[src/rtl/pic_pkg.sv]
// Shared types and helpers for the 8259-compatible PIC blocks.
package pic_pkg;

    // Interrupt-acknowledge sequence states.
    typedef enum logic [2:0] {
        IDLE,
        ARMED,
        ACK1,
        GAP,
        ACK2
    } seq_state_t;

    // IR level, 0..7.
    typedef logic [2:0] level_t;

    // Expand an IR level to its one-hot IRR/ISR bit.
    function automatic logic [7:0] num_to_onehot(input level_t num);
        return 8'b0000_0001 << num;
    endfunction

endpackage

[src/rtl/bit_to_num.sv]
// 8-to-3 priority encoder: the lowest set bit (highest IR priority) wins.
module bit_to_num (
    input  logic [7:0] bits,
    output logic [2:0] num,
    output logic       valid
);

    // Scan from IR7 down so the lowest set index is the last to assign.
    always_comb begin
        num   = 3'd0;
        valid = |bits;
        for (int i = 7; i >= 0; i--) begin
            if (bits[i]) num = 3'(i);
        end
    end

endmodule

[src/rtl/inta_sequencer.sv]
// Interrupt request / two-pulse INTA acknowledge sequencer.
module inta_sequencer
    import pic_pkg::*;
#(
    parameter int SPURIOUS_LEVEL = 7
) (
    input  logic       clk,
    input  logic       rst_n,
    input  logic       init_reset,
    input  logic [7:0] interrupt_id,
    input  logic [7:0] icw2_vector,
    input  logic       sngl,
    input  logic       sp_en,
    input  logic       aeoi,
    input  logic [7:0] icw3,
    input  logic [2:0] cas_in,
    input  logic       inta_n,
    output logic       int_out,
    output logic       freeze,
    output logic       latch_in_service,
    output logic [7:0] clear_interrupt_request,
    output logic [7:0] end_of_interrupt,
    output logic [7:0] data_out,
    output logic       data_oe,
    output logic [2:0] cas_out,
    output logic       cas_oe
);

    seq_state_t state, state_d;
    level_t     level, level_d;
    logic       inta_q;
    logic       int_d, freeze_d, lis_d, data_oe_d, cas_oe_d;
    logic [7:0] clr_d, eoi_d, data_d;
    logic [2:0] cas_d;
    level_t     enc_num;
    logic       enc_valid;
    level_t     cap_level;
    logic       fall, rise;

    bit_to_num u_enc (
        .bits  (interrupt_id),
        .num   (enc_num),
        .valid (enc_valid)
    );

    assign fall      = inta_q & ~inta_n;
    assign rise      = ~inta_q & inta_n;
    assign cap_level = enc_valid ? enc_num : level_t'(SPURIOUS_LEVEL);

    // INTA edge-detect register; init_reset does not touch the strobe history.
    always_ff @(posedge clk) begin
        if (!rst_n) inta_q <= 1'b1;
        else        inta_q <= inta_n;
    end

    // Next-state and next-output decode; pulse outputs default to 0.
    always_comb begin
        state_d   = state;
        level_d   = level;
        int_d     = int_out;
        freeze_d  = freeze;
        lis_d     = 1'b0;
        clr_d     = 8'h00;
        eoi_d     = 8'h00;
        data_oe_d = data_oe;
        data_d    = data_out;
        cas_d     = cas_out;
        cas_oe_d  = cas_oe;
        unique case (state)
            IDLE: begin
                if (interrupt_id != 8'h00) begin
                    state_d = ARMED;
                    int_d   = 1'b1;
                end
            end
            ARMED: begin
                if (fall) begin
                    state_d  = ACK1;
                    level_d  = cap_level;
                    freeze_d = 1'b1;
                    lis_d    = 1'b1;
                    clr_d    = num_to_onehot(cap_level);
                    // Master steers a cascaded slave for the whole acknowledge.
                    if (!sngl && sp_en && icw3[cap_level]) begin
                        cas_d    = cap_level;
                        cas_oe_d = 1'b1;
                    end
                end else if (interrupt_id == 8'h00) begin
                    state_d = IDLE;
                    int_d   = 1'b0;
                end
            end
            ACK1: begin
                if (rise) state_d = GAP;
            end
            GAP: begin
                if (fall) begin
                    state_d = ACK2;
                    if (sngl || (sp_en ? !icw3[level] : (cas_in == icw3[2:0]))) begin
                        data_oe_d = 1'b1;
                        data_d    = {icw2_vector[7:3], level};
                    end
                end
            end
            ACK2: begin
                if (rise) begin
                    state_d   = IDLE;
                    int_d     = 1'b0;
                    freeze_d  = 1'b0;
                    data_oe_d = 1'b0;
                    data_d    = 8'h00;
                    cas_d     = 3'd0;
                    cas_oe_d  = 1'b0;
                    // An unaddressed slave (data_oe low) must not retire its ISR bit.
                    if (aeoi && (sngl || sp_en || data_oe)) eoi_d = num_to_onehot(level);
                end
            end
            default: state_d = IDLE;
        endcase
    end

    // State and registered outputs; init_reset aborts like a reset.
    always_ff @(posedge clk) begin
        if (!rst_n || init_reset) begin
            state                   <= IDLE;
            level                   <= 3'd0;
            int_out                 <= 1'b0;
            freeze                  <= 1'b0;
            latch_in_service        <= 1'b0;
            clear_interrupt_request <= 8'h00;
            end_of_interrupt        <= 8'h00;
            data_out                <= 8'h00;
            data_oe                 <= 1'b0;
            cas_out                 <= 3'd0;
            cas_oe                  <= 1'b0;
        end else begin
            state                   <= state_d;
            level                   <= level_d;
            int_out                 <= int_d;
            freeze                  <= freeze_d;
            latch_in_service        <= lis_d;
            clear_interrupt_request <= clr_d;
            end_of_interrupt        <= eoi_d;
            data_out                <= data_d;
            data_oe                 <= data_oe_d;
            cas_out                 <= cas_d;
            cas_oe                  <= cas_oe_d;
        end
    end

endmodule

[config.mk]
export PLATFORM = asap7
export DESIGN_NAME = inta_sequencer
export DESIGN_NICKNAME = d
export VERILOG_FILES = /design/src/rtl/pic_pkg.sv /design/src/rtl/bit_to_num.sv /design/src/rtl/inta_sequencer.sv
export SDC_FILE = /design/constraint.sdc
export NUM_CORES = 1
export LEC_CHECK = 0
export ABC_AREA = 1
export ABC_CLOCK_PERIOD_IN_PS = 745
export BUFFER_PORTS_ARGS = -buffer_cell BUFx2_ASAP7_75t_R
export CORE_ASPECT_RATIO = 1.2
export CORE_MARGIN = 1.5
export CORE_UTILIZATION = 38
export CORNER = WC
export CTS_BUF_LIST = BUFx8_ASAP7_75t_R
export DETAILED_ROUTE_END_ITERATION = 12
export SYNTH_ARGS = -nofsm -noshare
export SYNTH_HDL_FRONTEND = slang
export SYNTH_SLANG_ARGS = --single-unit
[constraint.sdc]
# times in ps, capacitances in fF
create_clock -name clk -period 745 [get_ports clk]
set_input_delay 0 -clock clk [delete_from_list [all_inputs] [get_ports clk]]
set_output_delay 0 -clock clk [all_outputs]
set_load 0.5 [all_outputs]
==> flow_summary.toml, run 1 <==
[outcome]
status = "finished, final reports clean"

[finish]
num-nets-final = 380
layout_common_cells = "BUFx2 (75), INVx1 (62), DFFHQNx1 (39)"
n_antenna_cell = 0
seq_area_um2 = 11.4
area_growth_syn_to_layout_pct = 24.3
n_fill_cell = 459
final_common_cell = "BUFx2"
multi_input_area_um2 = 16.7
drive_gt1_share_pct = 32.2
fin_area_um2 = 39.4

[placement]
gp_congestion = 0.520
io_buffers = 62
pre_cts_ws_ps = 231
dpl.hpwl_um = 505
placed_cell_area_um2 = 37.6

[clock_tree]
cts_tree = "done"
clock_latency_ps = 67
path_clk_slew_ps = 22
clock-sinks = 39
cts_resized = 0
numCtsBuffers = 5
clockBufferDepth = 2
htreeDepth = 2
post-cts-setup-buffers = 0
cts-root-buf = "BUFx8"
ctsHoldBuffers = 13

[global_routing]
grt_pass1_wl_um = 1020
grt_pass1_vias = 2295
gr-total-overflow = 0
grt_use_total_pct = 5.43
grt_max_degree = 16

[setup_path]
crit_top_cell = "INVx1"
crit_buf_inv = 2
cp.arrival_ps = 555
worst-endpoint-required_ps = 788
cp_slowest_cell = "DFFHQNx1"
critPathKind = "reg2reg"
path_delay_family = "compound AO/OA/AOI/OAI gates"
crit_fanout = 10
cpPeakStageDelay_ps = 122
path_cells = "INVx1, AO21x1, AO221x1, NOR2x1, OA21x2, AND3x1, INVx1, AOI21x1"
end_kind = "flop"
startpoint_type = "flop"

[floorplanning]
coreArea_um2 = 80.8
initial_core_util_pct = 39.2
pin_count = 66
die-width_um = 11.3
fp.dieH_um = 13.0
dieArea_um2 = 147
num_rows = 36

[detailed_routing]
drt-initial-drc-count = 77
wirelength_um = 609
via_per_inst = 5.39
dr.pass1.iters = 4
drtAntennaViolNets = 0
wl_per_cell_um = 1.46
vias = 2246
drc = 0

[synthesis]
avgSynthCellArea_um2 = 0.117
ys_warn_count = 1
synth.cell_area_um2 = 31.7
yosysTopAreaCell = "DFFHQNx1"
synth-seq-cells = 39
ys_types = 30
syn_inst = 271
ys_seq_area_share_pct = 35.9
synth_top_cell_area_share_pct = 35.9
syn_nets = 305
synth_area_leaders = "DFFHQNx1 (36%), AOI21x1 (8.8%), INVx1 (8.4%)"

[timing]
finalHoldViolations = 0
fin_crit_ps = 512
slew_violations = 0
fmax_mhz = 1950
finalSetupViolations = 0
worst_slack_ps = 233
rsz0062_at_grt = "false"
tightestPinTransition_ps = 162
fin_setup_tns_ps = 0
fin_worst_skew_ps = 3.48
finalCritPeriodShare_pct = 68.7
slew_headroom_pct = 49.2

[job]
drv_cap = 0

[power]
powerDensity_nw_per_um2 = 2540
leakagePower_nw = 475
power.total_uw = 99.9
ir_drop_v = 0.000964

[worst_hold_path]
hp-class = "in2reg"
## logic make-up (layout without fill, tap and decap cells)
family	after synthesis	count (layout)	synth area share [%]
and+or+nand+nor	92	92	27.5
buffers and inverters	71	145	11.5
AOI/OAI and AO/OA	66	66	23.6
DFF	39	39	35.9
xor gates and xnor gates	3	3	1.52
## per-stage QoR
stage	util, %	hold slack (ps)	cells
after floorplan	-	13.9	271
after global placement	46.5	41.7	398
after CTS	48.8	1.19	417
final	48.8	1.76	417
after global routing	48.8	0.378	417
after detailed placement	46.5	42.4	398
## sequential cells by signal, summed over array words and instances, names as in the netlist, 3 cells and up
signal	cells
cas_out	3
clear_interrupt_request	8
end_of_interrupt	8
level	3
data_out	8
state	3
## worst min-delay path: cells and delay by family
| kind | cells | cell delay [ps] |
|---|---|---|
| buf+inv | 3 | 57 |
| simple gates | 1 | 33 |
## final timing paths
check,end,cells past startpoint,start,slack [ps]
setup / recovery,data_oe,8,level[0],233
hold reg to reg,data_out[4],3,data_out[4],92
hold / removal,inta_q,4,rst_n,2
setup reg to reg,data_oe,8,level[0],233
## report_power, final
part           total [mW]  internal [mW]  switching, mW
combinational      0.0170        0.00738        0.00922
sequential         0.0503         0.0496       0.000578
clock              0.0327         0.0180         0.0146
## area by class of cell
cell class / count / area share, %
multi-input cells: 161 / 42.3
flip-flops and latches: 39 / 28.8
repair buffers: 75 / 13.9
inverters: 64 / 7.29
well taps: 72 / 5.33
clock buffers: 5 / 2.22
clock inverters: 1 / 0.111
## per-layer routing
layer | global-route usage, % | routed length (µm) | part of all wire, % | vias up
M4 | 2.48 | 51 | 8.4 | 44
M1 | - | - | - | 994
M5 | 2.49 | 43 | 7.1 | 2
M6 | 0 | 0 | 0 | 0
M3 | 11.1 | 290 | 48 | 94
M7 | 0 | 0 | 0 | -
M2 | 10.5 | 224 | 37 | 1112
## cell usage after synthesis, drive strengths merged
cell type and n:
INV 64, DFFHQN 39, NAND2 31, AOI21 24, NOR2 21, OAI21 21, AND3 19, AND2 10
AO21 10, BUF 7, OA21 6, OR3 5, NAND3 3, XNOR2 3, OA211 2, AND4 1
AND5 1, AO221 1, AOI211 1, AOI221 1, OR2 1
Power figures use the tool's default switching activity.
==> inputs of run 2 (changes only) <==
--- a/config.mk
+++ b/config.mk
@@ -6,7 +6,7 @@
 export NUM_CORES = 1
 export LEC_CHECK = 0
 export ABC_AREA = 1
-export ABC_CLOCK_PERIOD_IN_PS = 745
+export ABC_CLOCK_PERIOD_IN_PS = 455
 export BUFFER_PORTS_ARGS = -buffer_cell BUFx2_ASAP7_75t_R
 export CORE_ASPECT_RATIO = 1.2
 export CORE_MARGIN = 1.5
==> constraint.sdc (replaced) <==
# times in ps, capacitances in fF
create_clock -name clk -period 455 [get_ports clk]
set_input_delay 0 -clock clk [delete_from_list [all_inputs] [get_ports clk]]
set_output_delay 0 -clock clk [all_outputs]
set_load 0.5 [all_outputs]
==> run 2 against run 1 <==
  * Maximum frequency up 17%
  * Sequential cell count unchanged
  * Clock skew is 0.14 ps lower
  * Count of clock-buffer cells in the layout up 1
  * Sequential share of layout area down 0.99 points
  * Power grew 74%
  * Critical endpoint is now state[0]
  * Largest cell class unchanged
  * Largest power group unchanged
==> flow_summary.toml, run 2 (synthesis gave the netlist of run 1 again) <==
[outcome]
status = "finished, final reports clean"

[timing]
hold_slack_ps = 1.31
slew_headroom_pct = 48.2
rsz0062_at_grt = "false"
finalHoldViolations = 0
finalSetupViolations = 0
slew_violations = 0
fmax_mhz = 2280
tightestPinTransition_ps = 166
fin_crit_ps = 439
fin_setup_tns_ps = 0
finalCritPeriodShare_pct = 96.4
fin_worst_skew_ps = 3.34

[placement]
gp_congestion = 0.537
dp.cells = 409
io_buffers = 62
dpl.hpwl_um = 527

[global_routing]
grt_pass1_wl_um = 1000
grt_max_degree = 16
gr-total-overflow = 0
grt_use_total_pct = 5.41
grt_pass1_vias = 2356

[detailed_routing]
vias = 2356
wl_m3_um = 318
wl_m2_um = 216
wl_per_cell_um = 1.44
dr.pass1.iters = 4
drtAntennaViolNets = 0
via_per_inst = 5.44
drc = 0
dr_wl_m4_um = 42
drt-initial-drc-count = 51
wirelength_um = 623

[clock_tree]
cts_tree = "done"
htreeDepth = 2
cts-root-buf = "BUFx8"
path_clk_slew_ps = 23
clock_latency_ps = 68
numCtsBuffers = 5
clockBufferDepth = 2
clock-sinks = 39

[finish]
layout_common_cells = "BUFx2 (87), INVx1 (59), DFFHQNx1 (39)"
n_antenna_cell = 0
drive_gt1_share_pct = 36.0
area_growth_syn_to_layout_pct = 28.7
stdcell_count = 433
top_regs = "clear_interrupt_request: 8 flops, data_out: 8 flops, end_of_interrupt: 8 flops"
num-nets-final = 394
final_common_cell = "BUFx2"

[power]
intPower_uw = 130
pwr-share-seq_pct = 47.1
powerDensity_nw_per_um2 = 4260
ir_drop_v = 0.00133
comb_power_share_pct = 16.6
leakagePower_nw = 510
p_sw_share_pct = 24.9
p_sw_uw = 43.4
clkPwrFrac_pct = 36.3

[setup_path]
rrSetupSlack_ps = 16
r2r_end = "state[0]"
worst-endpoint-required_ps = 507
crit_fanout = 4
critPathKind = "reg2reg"
end_kind = "flop"
startpoint_type = "flop"
cp.arrival_ps = 491
r2r_cells = 11
reg2reg_from = "state[0]"

[worst_hold_path]
whs_path_depth = 4
holdPathEnd = "inta_q"
worstHoldStart = "rst_n"
hp-class = "in2reg"

[floorplanning]
dieArea_um2 = 147
die-width_um = 11.3
pin_count = 66
fp.dieH_um = 13.0
num_rows = 36
coreArea_um2 = 80.8
initial_core_util_pct = 39.2

[job]
drv_cap = 0
[run 2: layout make-up]
class                      instances  area [µm²]
sequential                        39        11.4
clock inverter                     2       0.131
inverter                          64        2.90
timing repair buffer              89        6.58
tap                               72        2.10
clock buffer                       6        1.05
multi-input combinational        161        16.7
fill                             481        40.0
[run 2: power by group through the flow]
stage | sequential [mW] | clock [mW] | combinational, mW
after global placement | 0.0847 | 0 | 0.0270
after floorplan | 0.0847 | 0 | 0.0202
after detailed placement | 0.0847 | 0 | 0.0271
after global routing | 0.0819 | 0.0668 | 0.0305
final | 0.0819 | 0.0632 | 0.0288
after CTS | 0.0820 | 0.0641 | 0.0288
[run 2: worst max-delay path by stage]
stage               end  cells past startpoint  slack [ps]     start
6_report       state[0]                     11          16  state[0]
5_1_grt        state[0]                     11           2  state[0]
4_1_cts        state[0]                     11           6  state[0]
3_5_place_dp   state[0]                     11           4  state[0]
3_3_place_gp   state[0]                     11          11  state[0]
2_1_floorplan  state[0]                     11           3  state[0]
[run 2: metrics by stage]
stage	worst slack, ps	power (mW)	cell area, µm²	utilization [%]
final	16.5	0.174	40.8	50.5
after global routing	1.91	0.179	40.8	50.5
after CTS	5.99	0.175	40.7	50.3
after detailed placement	3.74	0.112	38.5	47.6
after global placement	10.7	0.112	38.5	47.6
after floorplan	2.65	0.105	31.7	-
[run 2: worst max-delay path: stages (launching register included)]
cell and delay (ps):
DFFHQNx1 95, NAND2x1 37, NOR2x1 29, INVx2 21
NOR2x2 20, AO21x1 35, INVx1 25, OA211x2 52
NAND2x1 22, INVx2 18, AND3x1 37, OA21x2 32
[run 2: layer usage]
metal	vias up	GRT usage, %	share of wire [%]
M5	0	2.77	7.2
M2	1196	9.57	35
M3	90	11.7	51
M4	46	2.28	6.7
M1	1024	-	-
M7	-	0	0
M6	0	0	0
[run 2: what timing repair did]
action                                  4_1_cts  5_1_grt
resized for setup                             0        1
hold endpoints to repair                      8        0
hold buffers                                 14        0
endpoints found under the setup margin        0        1
setup buffers                                 0        2
==> inputs of run 3 (changes only) <==
--- a/config.mk
+++ b/config.mk
@@ -6,7 +6,7 @@
 export NUM_CORES = 1
 export LEC_CHECK = 0
 export ABC_AREA = 1
-export ABC_CLOCK_PERIOD_IN_PS = 455
+export ABC_CLOCK_PERIOD_IN_PS = 483
 export BUFFER_PORTS_ARGS = -buffer_cell BUFx2_ASAP7_75t_R
 export CORE_ASPECT_RATIO = 1.2
 export CORE_MARGIN = 1.5
==> constraint.sdc (replaced) <==
# times in ps, capacitances in fF
create_clock -name clk -period 483 [get_ports clk]
set_input_delay 0 -clock clk [delete_from_list [all_inputs] [get_ports clk]]
set_output_delay 0 -clock clk [all_outputs]
set_load 0.5 [all_outputs]
==> run 3 against run 2 <==
  * Via count fell by 1.7%
  * Critical endpoint is now state[1]
  * Worst setup slack improved by 18 ps
  * Critical path depth fell by 1
  * Largest power group unchanged
  * Highest routed layer unchanged
  * Register-to-register slack improved by 18 ps
  * Sequential share of layout area rose by 0.40 points
  * Cell count fell by 1.2%
  * Global-route usage fell by 0.091 points
  * Combinational power fell by 7%
  * Critical path type unchanged
  * Sequential power fell by 5.9%
  * Largest cell class unchanged
==> flow_summary.toml, run 3 (synthesis gave the netlist of run 1 again) <==
[outcome]
status = "finished, final reports clean"

[detailed_routing]
vias = 2315
via_per_inst = 5.41
wirelength_um = 613
dr.pass1.iters = 3
drt-initial-drc-count = 70
drc = 0
drtAntennaViolNets = 0
wl_per_cell_um = 1.43

[floorplanning]
pin_count = 66
fp.dieH_um = 13.0
initial_core_util_pct = 39.2
dieArea_um2 = 147
num_rows = 36
coreArea_um2 = 80.8
die-width_um = 11.3

[clock_tree]
clockBufferDepth = 2
cts_resized = 0
cts-root-buf = "BUFx8"
path_clk_slew_ps = 23
post-cts-setup-buffers = 0
clock-sinks = 39
clock_latency_ps = 68
htreeDepth = 2
numCtsBuffers = 5
cts_tree = "done"

[placement]
dpl.hpwl_um = 517
pre_cts_ws_ps = 36.3
gp_congestion = 0.536
io_buffers = 62
dp.cells = 407

[power]
p_sw_share_pct = 25.8
intPower_uw = 117
clkPwrFrac_pct = 34.6
leakagePower_nw = 495
pwr-share-seq_pct = 48.5
comb_power_share_pct = 16.9
powerDensity_nw_per_um2 = 3950
p_sw_uw = 40.9
ir_drop_v = 0.00104

[global_routing]
grt_pass1_vias = 2276
gr-total-overflow = 0
grt_max_degree = 16
grt_use_total_pct = 5.32
grt_pass1_wl_um = 988

[timing]
fmax_mhz = 2230
tightestPinTransition_ps = 159
finalCritPeriodShare_pct = 92.8
fin_worst_skew_ps = 3.33
slew_violations = 0
rsz0062_at_grt = "false"
fin_setup_tns_ps = 0
fin_crit_ps = 448
worst_slack_ps = 34.7
slew_headroom_pct = 50.3
finalHoldViolations = 0
finalSetupViolations = 0

[worst_hold_path]
worstHoldStart = "rst_n"
hp-class = "in2reg"
holdPathEnd = "inta_q"
whs_path_depth = 4

[setup_path]
critPathKind = "reg2reg"
r2r_cells = 10
end_kind = "flop"
rrSetupSlack_ps = 35
reg2reg_from = "state[0]"
r2r_end = "state[1]"
cp.arrival_ps = 492
crit_fanout = 7
worst-endpoint-required_ps = 526
startpoint_type = "flop"

[finish]
final_common_cell = "BUFx2"
drive_gt1_share_pct = 34.3
seq_area_um2 = 11.4
num-nets-final = 389
top_regs = "clear_interrupt_request: 8 flops, data_out: 8 flops, end_of_interrupt: 8 flops"
multi_input_area_um2 = 16.7
n_antenna_cell = 0
area_growth_syn_to_layout_pct = 26.9
n_fill_cell = 467
stdcell_count = 428
layout_common_cells = "BUFx2 (83), INVx1 (62), DFFHQNx1 (39)"

[job]
drv_cap = 0
-- run 3: cell types whose count changed in the layout (fill, tap and decap cells not counted), sizes merged --
cell,change
BUF,-6
INV,+1
-- run 3: how the worst max path moves through the flow --
stage                       end  slack, ps     start
floorplan              state[0]         17  state[0]
global placement       state[0]         37  state[0]
detailed placement     state[0]         36  state[0]
CTS                    state[1]         35  state[0]
global route        data_out[5]         13  level[0]
finish                 state[1]         35  state[0]
-- run 3: worst max-delay path: stages (launching register included) --
cell      delay (ps)
DFFHQNx1          84
BUFx2             46
INVx1             20
AND3x2            63
AND2x4            38
INVx1             14
OA211x2           54
NAND2x1           26
INVx1             25
AND3x1            30
AOI211x1          22
-- run 3: layout make-up --
class	count	share of cell area [%]
Inverter	64	7.14
Sequential cell	39	28.3
Timing Repair Buffer	84	15.3
Clock inverter	3	0.471
Clock buffer	5	2.17
Tap cell	72	5.22
Multi-Input combinational cell	161	41.5
-- run 3: metal layers --
layer,GRT usage (%),share of wire (%),vias to the layer above,routed length [µm]
M1,-,-,1014,-
M2,10.2,37,1162,228
M3,11.1,48,96,296
M4,2.06,6.9,43,42
M5,2.60,7.5,0,46
M6,0,0,0,0
M7,0,0,-,0
-- run 3: metrics by stage --
stage | utilization, % | instance area (µm²) | power, mW | hold WS, ps
after detailed placement | 47.3 | 38.2 | 0.105 | 42.2
final | 49.8 | 40.2 | 0.159 | 0.974
after global placement | 47.3 | 38.2 | 0.105 | 41.7
after floorplan | - | 31.7 | 0.0988 | 13.9
after global routing | 49.8 | 40.2 | 0.164 | 0.200
after CTS | 49.8 | 40.2 | 0.160 | 0.712
-- run 3: power by group through the flow --
stage / logic (mW) / clock network, mW / registers [mW]
after floorplan: 0.0190 / 0 / 0.0798
after global placement: 0.0255 / 0 / 0.0796
after detailed placement: 0.0256 / 0 / 0.0796
after CTS: 0.0271 / 0.0562 / 0.0771
after global routing: 0.0283 / 0.0585 / 0.0770
final: 0.0269 / 0.0549 / 0.0771
-- run 3: timing repair --
action | 4_1_cts | 5_1_grt
hold buffers | 13 | 0
endpoints found under the setup margin | 0 | 0
endpoints found under the hold margin | 9 | 0
